[config.mk]
export PLATFORM = ihp-sg13g2
export DESIGN_NAME = xnor8
export DESIGN_NICKNAME = d
export VERILOG_FILES = /design/src/rtl/xnor8_pkg.sv /design/src/rtl/xnor8_popcnt.sv /design/src/rtl/xnor8.sv
export SDC_FILE = /design/constraint.sdc
export NUM_CORES = 1
export LEC_CHECK = 0
export ABC_CLOCK_PERIOD_IN_PS = 1400
export BUFFER_PORTS_ARGS = -buffer_cell sg13g2_buf_1
export CORE_MARGIN = 30
export CORE_UTILIZATION = 29
export DETAILED_ROUTE_END_ITERATION = 10
export GPL_ROUTABILITY_DRIVEN = 0
export SLEW_MARGIN = 10
export SYNTH_ARGS = -nofsm -noshare
export SYNTH_HDL_FRONTEND = slang
export SYNTH_SLANG_ARGS = --single-unit
[constraint.sdc]
create_clock -name clk -period 1.4 [get_ports clk]
set_clock_uncertainty 0.2 [all_clocks]
set_input_delay 0.21 -clock clk [delete_from_list [all_inputs] [get_ports clk]]
set_output_delay 0.21 -clock clk [all_outputs]
set_load 0.02 [all_outputs]
[src/rtl/xnor8_pkg.sv]
// Shared ALU constants for the 8-bit datapath: default operand width and
// the opcode that selects the XNOR unit in the result mux.
package xnor8_pkg;

    localparam int ALU_W = 8;

    typedef enum logic [3:0] {
        OP_AND  = 4'h0,
        OP_OR   = 4'h1,
        OP_XOR  = 4'h2,
        OP_XNOR = 4'h3
    } alu_op_e;

endpackage : xnor8_pkg

[src/rtl/xnor8_popcnt.sv]
// Combinational popcount of a WIDTH-bit vector into CNT_W bits; shared by
// ALU flag logic that needs a count of set bits.
module xnor8_popcnt #(
    parameter int WIDTH = 8,
    parameter int CNT_W = $clog2(WIDTH + 1)
) (
    input  logic [WIDTH-1:0] vec,
    output logic [CNT_W-1:0] cnt
);

    always_comb begin
        cnt = '0;
        for (int i = 0; i < WIDTH; i++) begin
            cnt = cnt + CNT_W'(vec[i]);
        end
    end

endmodule : xnor8_popcnt

[src/rtl/xnor8.sv]
// Registered bitwise XNOR with equality flag and matching-bit count,
// one cycle of latency, all outputs straight from flops.
module xnor8
    import xnor8_pkg::*;
#(
    parameter int WIDTH = ALU_W,
    parameter int CNT_W = $clog2(WIDTH + 1)
) (
    input  logic             clk,
    input  logic             rst_n,
    input  logic             in_valid,
    input  logic [WIDTH-1:0] a,
    input  logic [WIDTH-1:0] b,
    output logic [WIDTH-1:0] z,
    output logic             eq,
    output logic [CNT_W-1:0] match_cnt,
    output logic             out_valid
);

    // Valid-only handshake (no ready): a/b are sampled on every edge where
    // in_valid=1; out_valid is high for exactly the cycle after each sample,
    // and z/eq/match_cnt keep the last sampled result while in_valid=0.

    logic [WIDTH-1:0] z_next;
    logic             eq_next;
    logic [CNT_W-1:0] cnt_next;

    assign z_next  = ~(a ^ b);
    assign eq_next = &z_next;

    xnor8_popcnt #(
        .WIDTH (WIDTH),
        .CNT_W (CNT_W)
    ) u_popcnt (
        .vec (z_next),
        .cnt (cnt_next)
    );

    always_ff @(posedge clk or negedge rst_n) begin
        if (!rst_n) begin
            z         <= '0;
            eq        <= 1'b0;
            match_cnt <= '0;
            out_valid <= 1'b0;
        end else begin
            out_valid <= in_valid;
            if (in_valid) begin
                z         <= z_next;
                eq        <= eq_next;
                match_cnt <= cnt_next;
            end
        end
    end

endmodule : xnor8

==> results.rst <==
.. list-table::
   :header-rows: 1

   * - Metric
     - Value
   * - Highest net fanout along the worst path
     - 4
   * - Number of max-fanout violations in the final report
     - 0
   * - Overall power after layout
     - 1.222 mW
   * - Post-synthesis cell type count
     - 23
   * - Worst Hold Margin
     - ~0.0070 ns
   * - Syn. warnings
     - 1
   * - DR pass1 iterations
     - 4
   * - CP arrival
     - around 1.3 ns
   * - Max-cap violations
     - 0
   * - Required time at the worst-slack endpoint
     - roughly 1.3 ns
   * - Count of antenna diodes in the layout
     - 0
   * - Count of pins on the block boundary
     - 33
   * - Max frequency
     - 670.8 MHz
   * - Pin count of the biggest net entering global routing
     - 8
   * - Share of post-route cells with drive strength above 1
     - between 10% and 20%
   * - Fraction of the mapped netlist area in compound gates
     - 16.67%
   * - First-iteration detailed-routing DRC count
     - 108
   * - Cell type with the largest total area after synthesis
     - sg13g2_dfrbpq_1
   * - DP Cell Count
     - 157
   * - Post-route cell area
     - approximately 2500 sq um
   * - Count of final max-slew check failures
     - 0
   * - Failing checks
     - negative setup slack
   * - Post-DP HPWL
     - ~3.2 mm
   * - Post-route non-filler standard cell count
     - roughly 190
   * - Register bit total from synthesis
     - 13
   * - Global-route congestion overflow total
     - 0
   * - Proportion of synthesized chip area in sequential cells
     - between 30% and 40%
   * - Final hold violation count
     - 0
   * - Area inside the core boundary
     - roughly 5300 sq um
   * - Proportion of netlist area held by the largest area contributor
     - a little under 40%
   * - Power density relative to cell area
     - about 480 nW/um^2
   * - Antenna violations before repair
     - 0
   * - CTS tree
     - built
   * - Top_reg_cell synth
     - sg13g2_dfrbpq_1
   * - Post-Synthesis Cells
     - 94
   * - Final worst path period share
     - 106.5%
   * - Buffer type at the clock tree root
     - sg13g2_buf_4
   * - Startpoint types
     - input pin
   * - Kind of critical path
     - input pin to flip-flop
   * - Routed length per instance
     - ~23 microns
   * - Horizontal die dimension
     - between 100 and 150 microns
   * - Result of the run
     - finished with violations
   * - Total via count in the routed design
     - around 1000
   * - Time the worst path needs with I/O delays and setup
     - 1.491 ns
   * - Port Buffer Count
     - 32
   * - Instance area at placement
     - 2067 sq um
   * - Setup tns final
     - -0.1719 ns
   * - Clock latency on the worst-skew pair
     - 0.17 ns
   * - Largest buffer count on any clock path
     - 2
   * - Hold_buf cts
     - 0
   * - Metal3 wire length
     - between 1.5 and 2 mm
   * - Clock slew seen by the registers of the worst setup and hold paths
     - about 0.04 ns
   * - Die area
     - between 15000 and 20000 sq um
   * - Fill cell instance count of the final layout
     - 320
   * - Kind of capture point of the worst setup path
     - flip-flop
   * - Util after Layout
     - 48.02%
   * - Vias in the first global route
     - around 1000
   * - Commonest cells post-synth
     - sg13g2_xnor2_1, sg13g2_dfrbpq_1, sg13g2_mux2_1, sg13g2_o21ai_1, sg13g2_a221oi_1
   * - Metal4 wire length
     - between 150 and 200 microns
   * - Slew Limit Headroom
     - 89.12%
   * - Syn_area_per_cell
     - approximately 17 sq um
   * - Clk sinks
     - 13
   * - Biggest area contributors in the synthesized netlist
     - sg13g2_dfrbpq_1, sg13g2_xnor2_1, sg13g2_mux2_1
   * - Initial Util
     - 30.35%
   * - Post-detailed-route via-to-cell ratio
     - ~5.4
   * - Post-placement setup slack
     - -0.3108 ns
   * - DRC viols
     - 0
   * - Class of the tightest hold or removal check
     - input pin to flip-flop
   * - Post-route setup slack
     - -0.09078 ns
   * - Die height
     - around 130 microns
   * - Share of synthesized area spent on multiplexers
     - roughly a tenth
   * - Synthesized cell area
     - 1611 sq um
   * - First-pass GRT wire length
     - 6.364 mm
   * - Clock buffer count from CTS
     - 3
   * - Worst Tran Pin Value
     - roughly 0.27 ns
   * - Area grow syn2layout
     - 58.22%
   * - Most frequent cell after synthesis
     - sg13g2_xnor2_1
   * - Post-route antenna net violation count
     - 0
   * - Final setup vio count
     - 3
   * - Combinational family with the most area after synthesis
     - XOR/XNOR gates
   * - Routed length on Metal2
     - approximately 2.4 mm
   * - Synthesized-area fraction occupied by and/or/nand/nor cells
     - 12.95%
   * - Post-Route WL
     - between 4 and 5 mm
   * - Net total in the final layout
     - 212
   * - Leak
     - roughly 190 nW
   * - All-Layer GR Usage
     - under 10%
   * - Xor and xnor fraction of the mapped netlist area
     - around a fifth
   * - Largest voltage drop on the vdd net
     - 1.817 mV
   * - Synthesized netlist net count
     - approximately 110
   * - CTS H-tree depth
     - 1
   * - # rows
     - 19
   * - Tap cells
     - 0
   * - RSZ-0062 raised after global routing
     - true
## registers in the layout, indices dropped and copies added (netlist names)
name	count
out_valid	1
z	8
match_cnt	3
eq	1
## worst paths after layout
check	from	end	slack, ns	cells after the start
max in group asynchronous	rst_n	z[3]	0.66	2
min in group asynchronous	rst_n	z[1]	0.15	1
worst max-delay path	a[7]	match_cnt[2]	-0.09	10
worst min register to register	eq	eq	0.10	2
worst max register to register	match_cnt[2]	match_cnt[2]	0.70	3
worst min-delay path	in_valid	out_valid	0.007	1
## placed cells by master (no fill, tap or decap), types with 2 or more instances in the layout
master,n
sg13g2_o21ai_1,8
sg13g2_buf_2,8
sg13g2_xnor2_1,15
sg13g2_a21o_1,2
sg13g2_buf_1,82
sg13g2_and2_1,2
sg13g2_buf_8,2
sg13g2_buf_4,3
sg13g2_nand2_1,4
sg13g2_dfrbpq_1,13
sg13g2_buf_16,4
sg13g2_nand2b_1,5
sg13g2_a221oi_1,7
sg13g2_mux2_1,8
sg13g2_a21oi_1,6
sg13g2_inv_1,2
sg13g2_xor2_1,6
sg13g2_or2_1,2
sg13g2_nor2_1,5
## critical path: stages
cell             delay [ns]
sg13g2_buf_8           0.06
sg13g2_xnor2_1         0.15
sg13g2_buf_1           0.12
sg13g2_buf_1           0.08
sg13g2_nor4_2          0.12
sg13g2_a221oi_1        0.08
sg13g2_a21o_1          0.14
sg13g2_or2_2           0.14
sg13g2_a221oi_1        0.14
sg13g2_a21oi_1         0.09
## cell type report
| class | count | area, sq um | area share, % |
|---|---|---|---|
| Timing Repair Buffer | 96 | 896.3 | 35.16 |
| Inverter | 1 | 5.443 | 0.2135 |
| Clock buffer | 3 | 43.55 | 1.708 |
| Clock inverter | 1 | 5.443 | 0.2135 |
| Sequential cell | 13 | 636.9 | 24.98 |
| Multi-Input combinational cell | 78 | 961.6 | 37.72 |
## logic make-up (layout without fill, tap and decap cells)
| family | after synthesis | in the layout |
|---|---|---|
| xor gates and xnor gates | 21 | 21 |
| muxes | 9 | 9 |
| and+or+nand+nor | 24 | 24 |
| buffers and inverters | 3 | 101 |
| AOI/OAI and AO/OA | 24 | 24 |
| DFF | 13 | 13 |
## metal layers
| layer | global-route usage [%] | share of wire (%) | up-vias |
|---|---|---|---|
| Metal1 | - | - | 542 |
| Metal2 | 7.894 | 54 | 458 |
| Metal3 | 4.924 | 43 | 30 |
| Metal4 | 0 | 3.5 | 0 |
| Metal5 | 0 | 0 | - |
## repair_timing
item / in CTS / in global routing
pin swaps: 19 / 17
gates resized for setup: 13 / 6
setup buffers: 26 / 7
setup endpoints to repair: 4 / 4
## report_power, final
group | total [mW] | internal [mW] | switching, mW
combinational | 0.459 | 0.230 | 0.229
sequential | 0.611 | 0.589 | 0.0217
clock | 0.152 | 0.0810 | 0.0710
(Power assumes the default switching activity.)
